## config.mk

```make
export PLATFORM = asap7
export DESIGN_NAME = bcd_display_scanner
export DESIGN_NICKNAME = d
export VERILOG_FILES = /design/src/rtl/bcd_display_scanner_pkg.sv /design/src/rtl/bcd_display_scanner_seg.sv /design/src/rtl/bcd_display_scanner.sv
export SDC_FILE = /design/constraint.sdc
export NUM_CORES = 1
export LEC_CHECK = 0
export ABC_AREA = 1
export BUFFER_PORTS_ARGS = -buffer_cell BUFx2_ASAP7_75t_R
export CAP_MARGIN = 10
export CORE_MARGIN = 0.5
export CORE_UTILIZATION = 38
export CORNER = BC
export CTS_BUF_LIST = BUFx2_ASAP7_75t_R
export CTS_CLUSTER_SIZE = 16
export DETAILED_ROUTE_END_ITERATION = 16
export GPL_TIMING_DRIVEN = 0
export PLACE_DENSITY = 0.69
export SLEW_MARGIN = 20
export SYNTH_ARGS = -nofsm -noshare
export SYNTH_HDL_FRONTEND = slang
export SYNTH_SLANG_ARGS = --single-unit
```

## constraint.sdc

```tcl
# times in ps, capacitances in fF
create_clock -name clk -period 250 [get_ports clk]
set_input_delay 25 -clock clk [delete_from_list [all_inputs] [get_ports clk]]
set_output_delay 25 -clock clk [all_outputs]
set_load 5 [all_outputs]
```

## src/rtl/bcd_display_scanner_pkg.sv

```systemverilog
// Shared types and constants for the two-digit multiplexed BCD display scanner.
package bcd_display_scanner_pkg;

  // Display scan phases, visited in declaration order each frame.
  typedef enum logic [1:0] {
    S_ONES    = 2'd0,
    S_BLANK_O = 2'd1,
    S_TENS    = 2'd2,
    S_BLANK_T = 2'd3
  } state_t;

  // A BCD digit pair as carried between the handshake slot and the display.
  typedef struct packed {
    logic [3:0] tens;
    logic [3:0] ones;
  } digits_t;

  localparam int unsigned DIGIT_W = 4;
  localparam int unsigned SEG_W   = 7;

  // Active-low segment patterns, bit order {g,f,e,d,c,b,a}.
  localparam logic [SEG_W-1:0] SEG_BLANK = 7'h7F;
  localparam logic [SEG_W-1:0] SEG_DASH  = 7'h3F;

  // 16-entry digit encoding; non-BCD codes show a dash.
  function automatic logic [SEG_W-1:0] seg_encode(input logic [DIGIT_W-1:0] digit);
    logic [SEG_W-1:0] seg;
    seg = SEG_DASH;
    case (digit)
      4'd0:    seg = 7'h40;
      4'd1:    seg = 7'h79;
      4'd2:    seg = 7'h24;
      4'd3:    seg = 7'h30;
      4'd4:    seg = 7'h19;
      4'd5:    seg = 7'h12;
      4'd6:    seg = 7'h02;
      4'd7:    seg = 7'h78;
      4'd8:    seg = 7'h00;
      4'd9:    seg = 7'h10;
      default: seg = SEG_DASH;
    endcase
    return seg;
  endfunction

endpackage

```

## src/rtl/bcd_display_scanner_seg.sv

```systemverilog
// Combinational 4-bit digit to active-low seven-segment encoder.
module bcd_to_seven_seg
  import bcd_display_scanner_pkg::*;
(
  input  logic [3:0] digit,
  output logic [6:0] seg_n_c
);

  // Pure table lookup; codes above 9 map to a dash.
  always_comb begin
    seg_n_c = seg_encode(digit);
  end

endmodule

```

## src/rtl/bcd_display_scanner.sv

```systemverilog
// Two-digit common-anode display scanner with frame-aligned value update.
module bcd_display_scanner
  import bcd_display_scanner_pkg::*;
#(
  parameter int unsigned DWELL_CYCLES = 1000,
  parameter int unsigned BLANK_CYCLES = 16
) (
  input  logic       clk,
  input  logic       rst,
  input  logic       in_val,
  output logic       in_rdy,
  input  logic [3:0] in_tens,
  input  logic [3:0] in_ones,
  input  logic       blank_lz,
  output logic [6:0] seg_n,
  output logic [1:0] an_n,
  output logic       frame_done
);

  localparam int unsigned MAX_LEN = (DWELL_CYCLES > BLANK_CYCLES) ? DWELL_CYCLES : BLANK_CYCLES;
  localparam int unsigned CNT_W   = $clog2(MAX_LEN + 1);

  localparam logic [CNT_W-1:0] DWELL_LAST = CNT_W'(DWELL_CYCLES - 1);
  localparam logic [CNT_W-1:0] BLANK_LAST = CNT_W'(BLANK_CYCLES - 1);

  state_t           state;
  state_t           state_next;
  logic [CNT_W-1:0] cnt;
  logic             cnt_last;
  logic             frame_end;

  digits_t          disp;
  digits_t          pend;
  logic             pend_full;
  logic             accept;

  logic [3:0]       cur_digit;
  logic [6:0]       cur_seg_n;
  logic             tens_blank;

  // Last cycle of the current phase: dwell phases and gap phases differ in length.
  always_comb begin
    cnt_last = 1'b0;
    case (state)
      S_ONES, S_TENS:        cnt_last = (cnt == DWELL_LAST);
      S_BLANK_O, S_BLANK_T:  cnt_last = (cnt == BLANK_LAST);
      default:               cnt_last = 1'b0;
    endcase
  end

  // The frame ends on the final cycle of the tens-side gap.
  assign frame_end = (state == S_BLANK_T) && cnt_last;

  // Phase register.
  always_ff @(posedge clk) begin
    if (rst) begin
      state <= S_ONES;
    end else begin
      state <= state_next;
    end
  end

  // Advance around the ring once the current phase has run its length.
  always_comb begin
    state_next = state;
    if (cnt_last) begin
      case (state)
        S_ONES:    state_next = S_BLANK_O;
        S_BLANK_O: state_next = S_TENS;
        S_TENS:    state_next = S_BLANK_T;
        S_BLANK_T: state_next = S_ONES;
        default:   state_next = S_ONES;
      endcase
    end
  end

  // Cycle count within the current phase, restarting on every phase change.
  always_ff @(posedge clk) begin
    if (rst || cnt_last) begin
      cnt <= '0;
    end else begin
      cnt <= cnt + CNT_W'(1);
    end
  end

  // Slot is offered only when empty and out of reset.
  assign in_rdy = !pend_full && !rst;
  assign accept = in_val && in_rdy;

  // Pending slot and displayed pair; the swap happens only at a frame boundary,
  // where the slot is necessarily full-or-empty without a same-cycle accept.
  always_ff @(posedge clk) begin
    if (rst) begin
      disp      <= '0;
      pend      <= '0;
      pend_full <= 1'b0;
    end else if (frame_end && pend_full) begin
      disp      <= pend;
      pend_full <= 1'b0;
    end else if (accept) begin
      pend.tens <= in_tens;
      pend.ones <= in_ones;
      pend_full <= 1'b1;
    end
  end

  // Single encoder shared by both digit positions.
  assign cur_digit = (state == S_TENS) ? disp.tens : disp.ones;

  bcd_to_seven_seg u_enc (
    .digit   (cur_digit),
    .seg_n_c (cur_seg_n)
  );

  // Leading-zero blanking follows blank_lz live, without latching.
  assign tens_blank = blank_lz && (disp.tens == 4'd0);

  // Drive anodes and segments from the phase; everything dark during reset.
  always_comb begin
    an_n       = 2'b11;
    seg_n      = SEG_BLANK;
    frame_done = 1'b0;
    if (!rst) begin
      frame_done = frame_end;
      case (state)
        S_ONES: begin
          an_n  = 2'b10;
          seg_n = cur_seg_n;
        end
        S_TENS: begin
          if (!tens_blank) begin
            an_n  = 2'b01;
            seg_n = cur_seg_n;
          end
        end
        default: begin
          an_n  = 2'b11;
          seg_n = SEG_BLANK;
        end
      endcase
    end
  end

endmodule

```

==> Flow_metrics.wiki, run 1 <==
{| class="wikitable"
! Metric !! Value
|-
| Run status || finished, final reports clean
|-
| CTS root buffer || BUFx2
|-
| Number of storage elements in the synthesis netlist || 29
|-
| Die boundary width || 8.98 um
|-
| Compound-cell area share of the yosys netlist || 20.3%
|-
| Slew @ Worst Pin || 62.3 ps
|-
| Remaining antenna violation count after routing || 0
|-
| Required time at the worst-slack endpoint || 225 ps
|-
| YS warnings || 1
|-
| Wire length after detailed routing || 327 um
|-
| Cells on worst reg2reg path || 10
|-
| Quantity of I/O buffers inserted on ports || 21
|-
| Worst min path class || in -> reg
|-
| Drt pass-1 iters || 4
|-
| Total count of max-transition violations in the final report || 0
|-
| Clock network latency to the later pin of the worst-skew pair || 37 ps
|-
| Time the final worst path needs with I/O delays and setup || 245 ps
|-
| Drt via density || 5.20
|-
| Cell with the largest stage delay on the worst path || DFFHQNx1
|-
| Number of max-capacitance violations reported || 0
|-
| Clock Sinks || 29
|-
| Final hold vios || 0
|-
| Total instance count after detailed placement || 273
|-
| Worst vdd rail ir drop || 2.69 mV
|-
| Layout net count || 252
|-
| Leakage power total || 0.0197 uW
|-
| Number of failing setup endpoints in the final timing report || 0
|-
| Number of violations reported at the end of detailed-routing iteration 0 || 28
|-
| Cell count of the worst hold path || 3
|-
| RSZ-0062 raised after global routing || yes
|-
| Cell count after synthesis || 194
|-
| Basic-gate share of the synthesized area counting and, or, nand and nor cells || 32.9%
|-
| Clock input transition at the sequential cells of the worst setup and hold paths || 22 ps
|-
| Crit path kind || reg -> out
|-
| Final period util || 98.2%
|-
| Total congestion overflow || 0
|-
| Row cnt || 29
|-
| Synthesized net count || 206
|-
| Crit Path Max Fanout || 7
|-
| Type of origin of the critical path || flop
|-
| Cell chain of the critical path || INVx4 > NAND2x2 > NAND2x1 > OAI21x1 > BUFx3 > XNOR2x2 > AOI21x1 > OAI21x1 > BUFx3
|-
| Total number of H-tree levels || 2
|-
| I/O pins || 23
|-
| Sum Neg Setup Slack || 0 ps
|-
| Die boundary height || 8.98 um
|-
| Worst path top cell family by delay || buffers and inverters
|-
| Antenna diode count || 0
|-
| CTS tree || done
|-
| Highest achievable clock rate || 4070 MHz
|-
| Total half-perimeter wirelength after legalization and detailed placement || 256 um
|-
| Via total after detailed routing || 1,555
|-
| Filler instances || 350
|-
| Adder-cell share of the synthesized area || 0%
|-
| Relative slew slack || 80.5%
|-
| Pwr Density || 11,000 mW/mm2
|-
| Sequential-to-total area share from yosys stat || 35.0%
|-
| Area growth from synthesis to layout || 22.0%
|-
| Average instance area after synthesis || 0.125 um2
|-
| Main combinational cell family by area after synthesis || simple AND/OR/NAND/NOR gates
|-
| Overall Global Routing Usage || 5.57%
|-
| Maximum number of buffers from clock root to sink || 2
|-
| Final Wtd Congestion || 0.490
|-
| Largest stage delay on the critical path || 48 ps
|-
| Crit path buffers/inverters || 3
|-
| Highest-count cells in the layout ignoring fill and taps || 29 x BUFx2, 29 x DFFHQNx1, 28 x INVx1
|-
| Per-cell routed wire length || 1.09 um
|-
| Num CTS Buffers || 5
|-
| Core Footprint || 62.2 um2
|-
| Critical Path End Type || output port
|-
| Die area || 80.6 um2
|-
| Total design power || 324 uW
|-
| Share of final-layout standard cells stronger than drive strength 1 || 34.4%
|-
| Setup Skew || 3.67 ps
|-
| Maximum number of pins on one net before global-route repair || 11
|-
| Worst path arrival time || 220 ps
|-
| Vias in the first global route || 1,441
|-
| Effective utilization at floorplan || 38.9%
|-
| Number of non-filler instances in the completed layout || 299
|-
| Xor-xnor portion of the synthesized cell area || 1.33%
|-
| DRC violations left || 0
|-
| Global-route wire length before repair || 564 um
|-
| Mapped cell area || 24.2 um2
|-
| Post-synthesis cell type count || 27
|-
| Crit path depth || 9
|}
[final cells by class]
class | count | area (um2) | area share [%]
multi-input combinational | 124 | 13.2 | 44.7
sequential | 29 | 8.46 | 28.7
timing repair buffer | 40 | 3.22 | 10.9
tap | 58 | 1.69 | 5.73
inverter | 33 | 1.55 | 5.24
buffer | 7 | 0.860 | 2.92
clock buffer | 5 | 0.365 | 1.24
clock inverter | 3 | 0.175 | 0.593
[cells in the mapped netlist (all sizes together)]
cell,count,area (um2)
NAND2,21,2.13
AOI211,1,0.175
NOR2,21,1.95
OA21,1,0.102
AND2,11,1.08
DFFHQN,29,8.46
AO21,17,1.49
OAI21,20,2.33
XOR2,1,0.160
AND4,1,0.102
INV,33,1.53
AOI21,7,0.816
AND3,15,1.31
NOR3,2,0.452
BUF,8,1.01
NAND3,5,0.933
XNOR2,1,0.160
[worst reg2reg max path: cells and delay by family (launching register included)]
kind,cells,stage delay (ps)
compound gates,2,35
buf+inv,3,54
flops,1,40
simple gates,5,58
[per-layer routing]
metal | track usage (%) | wire [um] | vias up
M6 | 0 | 0 | 0
M5 | 2.69 | 10 | 0
M1 | - | - | 701
M7 | 0 | 0 | -
M3 | 9.59 | 151 | 37
M2 | 13.3 | 146 | 806
M4 | 1.84 | 18 | 11
[where the power goes]
part	leakage, uW	switching, uW	total [uW]	internal, uW
registers	0.00474	2.79	184	181
clock network	0.000315	62.7	93.5	30.7
logic	0.0146	26.4	46.0	19.6
[worst paths after layout]
check,from,endpoint,slack (ps)
max,state[1]$_SDFFE_PP0P_,seg_n[3],5
min,in_ones[2],pend[2]$_SDFFE_PP0P_,11
max reg2reg,state[0]$_SDFFE_PP0P_,disp[7]$_SDFFE_PP0P_,55
min reg2reg,pend_full$_SDFFE_PP0P_,pend_full$_SDFFE_PP0P_,37
[metrics by stage]
step                      hold slack [ps]  setup WS (ps)  instance area (um2)  utilization (%)
final                                11.0           4.56                 29.5             47.5
after global routing                 8.78          -3.89                 29.5             47.5
after CTS                            10.3           3.26                 29.0             46.6
after detailed placement             37.5           36.1                 27.4             44.1
after global placement               37.0           36.6                 27.4             44.1
after floorplan                      28.6           54.2                 24.2                -
[flip-flops by register name, summed over array words and instances, names as in the netlist]
register and flops:
cnt 10, disp 8, pend_full 1, state 2, pend 8
[repair_timing]
item	4_1_cts	5_1_grt
setup endpoints to repair	7	7
endpoints found under the hold margin	8	0
hold buffers	8	0
pin swaps	3	4
resized for setup	5	4
setup buffers	4	7
[logic make-up after synthesis]
logic type	after synthesis
buf+inv	41
simple gates	76
xor+xnor	2
flops	29
compound gates	46
Note: power is estimated with default switching activity, not from simulation.
==> inputs of run 2 (changes only) <==
ABC_AREA = default   (was 1)
==> run 2 against run 1 <==
Net effect:
- clock skew is 0.59 ps lower
- critical endpoint is now frame_done
- flip-flop and latch count unchanged
- largest cell class unchanged
- register-to-register slack got worse by 4 ps
==> Flow_metrics.wiki, run 2 <==
{| class="wikitable"
! Metric !! Value
|-
| Run status || finished, final reports clean
|-
| Final hold vios || 0
|-
| Sequential-to-total area share from yosys stat || 39.0%
|-
| Sw frac || 26.6%
|-
| Slew @ Worst Pin || 54.2 ps
|-
| Leakage power total || 0.0178 uW
|-
| Crit path depth || 7
|-
| Main flop type after synthesis || DFFHQNx1
|-
| Max FFs per register || 10
|-
| Most repeated cell in the gate-level netlist after synthesis || DFFHQNx1
|-
| Cell with the largest stage delay on the worst path || DFFHQNx2
|-
| Final Wtd Congestion || 0.527
|-
| CTS root buffer || BUFx2
|-
| Most common library cell in the layout ignoring fill and taps || BUFx2
|-
| Overall Global Routing Usage || 6.06%
|-
| Largest reg by FF count || cnt
|-
| Type of origin of the critical path || flop
|-
| Core Footprint || 54.7 um2
|-
| DP Worst Slack || 18.8 ps
|-
| Clock Sinks || 29
|-
| M4 layer wire length in the routed design || 19 um
|-
| DRC violations left || 0
|-
| Drt via density || 5.85
|-
| Critical Path End Type || output port
|-
| Area growth from synthesis to layout || 22.2%
|-
| Quantity of I/O buffers inserted on ports || 22
|-
| Effective utilization at floorplan || 39.6%
|-
| Cell count after synthesis || 172
|-
| Share of the synthesized area in the top cell type || 39.0%
|-
| Post-Place Cell Area || 24.8 um2
|-
| Global-route wire length before repair || 581 um
|-
| Post-route cell area || 26.5 um2
|-
| Row cnt || 27
|-
| Cell type with the highest aggregate area in the netlist || DFFHQNx1
|-
| Number of storage elements in the synthesis netlist || 29
|-
| Relative slew slack || 83.1%
|-
| Clock input transition at the sequential cells of the worst setup and hold paths || 21 ps
|-
| Final period util || 98.3%
|-
| Part of the power in combinational logic || 11.3%
|-
| Sequential fraction of design power || 58.2%
|-
| Total half-perimeter wirelength after legalization and detailed placement || 249 um
|-
| RSZ-0062 raised after global routing || yes
|-
| Setup Skew || 3.07 ps
|-
| Crit path kind || reg -> out
|-
| Clock network latency to the later pin of the worst-skew pair || 36 ps
|-
| Die area || 73.1 um2
|-
| Num CTS Buffers || 5
|-
| Worst min path class || in -> reg
|-
| Synth top area cells || DFFHQNx1 39%, NAND2x1 11%, OA211x2 10%
|-
| Via total after detailed routing || 1,555
|-
| CTS tree || done
|-
| Pwr Density || 12,100 mW/mm2
|-
| Post-synth ARST share || 0%
|-
| Vias in the first global route || 1,411
|-
| Final Worst Setup Slack || 4.23 ps
|-
| Total instance count after detailed placement || 248
|-
| Maximum number of pins on one net before global-route repair || 11
|-
| Wire length after detailed routing || 344 um
|-
| Largest stage delay on the critical path || 48 ps
|-
| Synthesized net count || 184
|-
| Total congestion overflow || 0
|-
| Per-cell routed wire length || 1.29 um
|-
| Crit path buffers/inverters || 4
|-
| Post-synthesis cell type count || 24
|-
| Total count of max-transition violations in the final report || 0
|-
| Number of failing setup endpoints in the final timing report || 0
|-
| Crit Path Max Fanout || 3
|-
| Total design power || 319 uW
|-
| Number of max-capacitance violations reported || 0
|-
| Time the final worst path needs with I/O delays and setup || 246 ps
|-
| YS warnings || 1
|-
| Total number of H-tree levels || 2
|-
| Clock network fraction of total power || 30.5%
|-
| Cell chain of the critical path || BUFx3 > BUFx3 > OR5x1 > AO21x2 > OR4x1 > INVx1 > BUFx3
|-
| Drt pass-1 iters || 3
|-
| Worst vdd rail ir drop || 3.02 mV
|-
| Switching Power || 85.0 uW
|-
| Worst path top cell family by delay || simple AND/OR/NAND/NOR gates
|-
| Die boundary height || 8.55 um
|-
| Ranking of synthesized cells by instance count || 29 x DFFHQNx1, 28 x NAND2x1, 19 x INVx1, 19 x OA211x2
|-
| Cell repeated most along the worst path || BUFx3
|-
| Remaining antenna violation count after routing || 0
|-
| M3 wirelength from detailed routing || 160 um
|-
| Average instance area after synthesis || 0.126 um2
|-
| Share of final-layout standard cells stronger than drive strength 1 || 40.1%
|-
| Number of violations reported at the end of detailed-routing iteration 0 || 34
|-
| I/O pins || 23
|-
| Registers with the most flip-flops || cnt (10), disp (8), pend (8)
|-
| Mapped cell area || 21.7 um2
|-
| Required time at the worst-slack endpoint || 225 ps
|-
| Total internal power || 234 uW
|-
| Number of non-filler instances in the completed layout || 266
|-
| Maximum number of buffers from clock root to sink || 2
|-
| Layout net count || 223
|-
| Highest-count cells in the layout ignoring fill and taps || 30 x BUFx2, 28 x NAND2x1, 26 x DFFHQNx1
|-
| Sum Neg Setup Slack || 0 ps
|-
| Cell count of the worst hold path || 2
|-
| Die boundary width || 8.55 um
|-
| Antenna diode count || 0
|-
| Routed length on M2 || 153 um
|-
| Cells on worst reg2reg path || 7
|-
| Highest achievable clock rate || 4070 MHz
|-
| Worst path arrival time || 221 ps
|}
==> run 2: worst reg2reg max path, stage by stage, from the launching register on <==
cell and delay (ps):
DFFHQNx2 48, BUFx3 17, BUFx3 13, OR5x1 32, AO21x2 23, BUFx3 15
AND2x2 20, OA211x2 32
==> run 2: timing repair <==
item / CTS / global route
endpoints found under the hold margin: 0 / 0
endpoints found under the setup margin: 8 / 3
setup buffers: 7 / 2
pin swaps: 2 / 3
gates resized for setup: 7 / 2
gates cloned: 1 / 0
hold buffers: 0 / 0
==> run 2: path summary, 6_finish.rpt <==
check                              from              endpoint  slack (ps)
setup / recovery  state[0]$_SDFFE_PP0P_            frame_done           4
hold / removal               in_ones[1]  pend[1]$_SDFFE_PP0P_           6
setup reg to reg  state[0]$_SDFFE_PP0P_     cnt[7]$_SDFF_PP0_          51
hold reg to reg       cnt[2]$_SDFF_PP0_     cnt[2]$_SDFF_PP0_          48
==> run 2: per-layer routing <==
metal | GRT usage, % | share of wire (%) | vias to the layer above
M7 | 0 | 0 | -
M6 | 0 | 0 | 0
M5 | 2.93 | 2.9 | 0
M4 | 1.92 | 5.5 | 13
M3 | 10.8 | 47 | 58
M2 | 14.0 | 44 | 806
M1 | - | - | 678
==> run 2: power by group through the flow <==
| stage | clock network, uW | registers (uW) | logic [uW] |
|---|---|---|---|
| finish | 97.5 | 186 | 36.0 |
| global route | 105 | 186 | 37.7 |
| CTS | 99.5 | 186 | 36.3 |
| detailed placement | 0 | 193 | 36.1 |
| global placement | 0 | 193 | 36.2 |
| floorplan | 0 | 192 | 27.1 |
==> run 2: final cells by class <==
cell class,instances,area [um2]
Clock inverter,2,0.131
Buffer,5,0.481
Inverter,20,0.904
Timing Repair Buffer,31,2.41
Tap cell,54,1.57
Clock buffer,6,0.437
Multi-Input combinational cell,119,12.0
Fill cell,317,28.2
Sequential cell,29,8.50
==> run 2: through the flow <==
step	utilization, %	hold slack [ps]
after floorplan	-	35.7
after global placement	45.4	47.3
after detailed placement	45.4	47.4
after CTS	48.0	5.60
after global routing	48.4	3.73
final	48.4	6.27
==> run 2: cell families after synthesis <==
| family | Yosys count | share of synthesized area (%) |
|---|---|---|
| simple gates | 69 | 28.5 |
| compound gates | 45 | 23.4 |
| xor+xnor | 4 | 2.96 |
| buf+inv | 25 | 6.12 |
| flops | 29 | 39.0 |
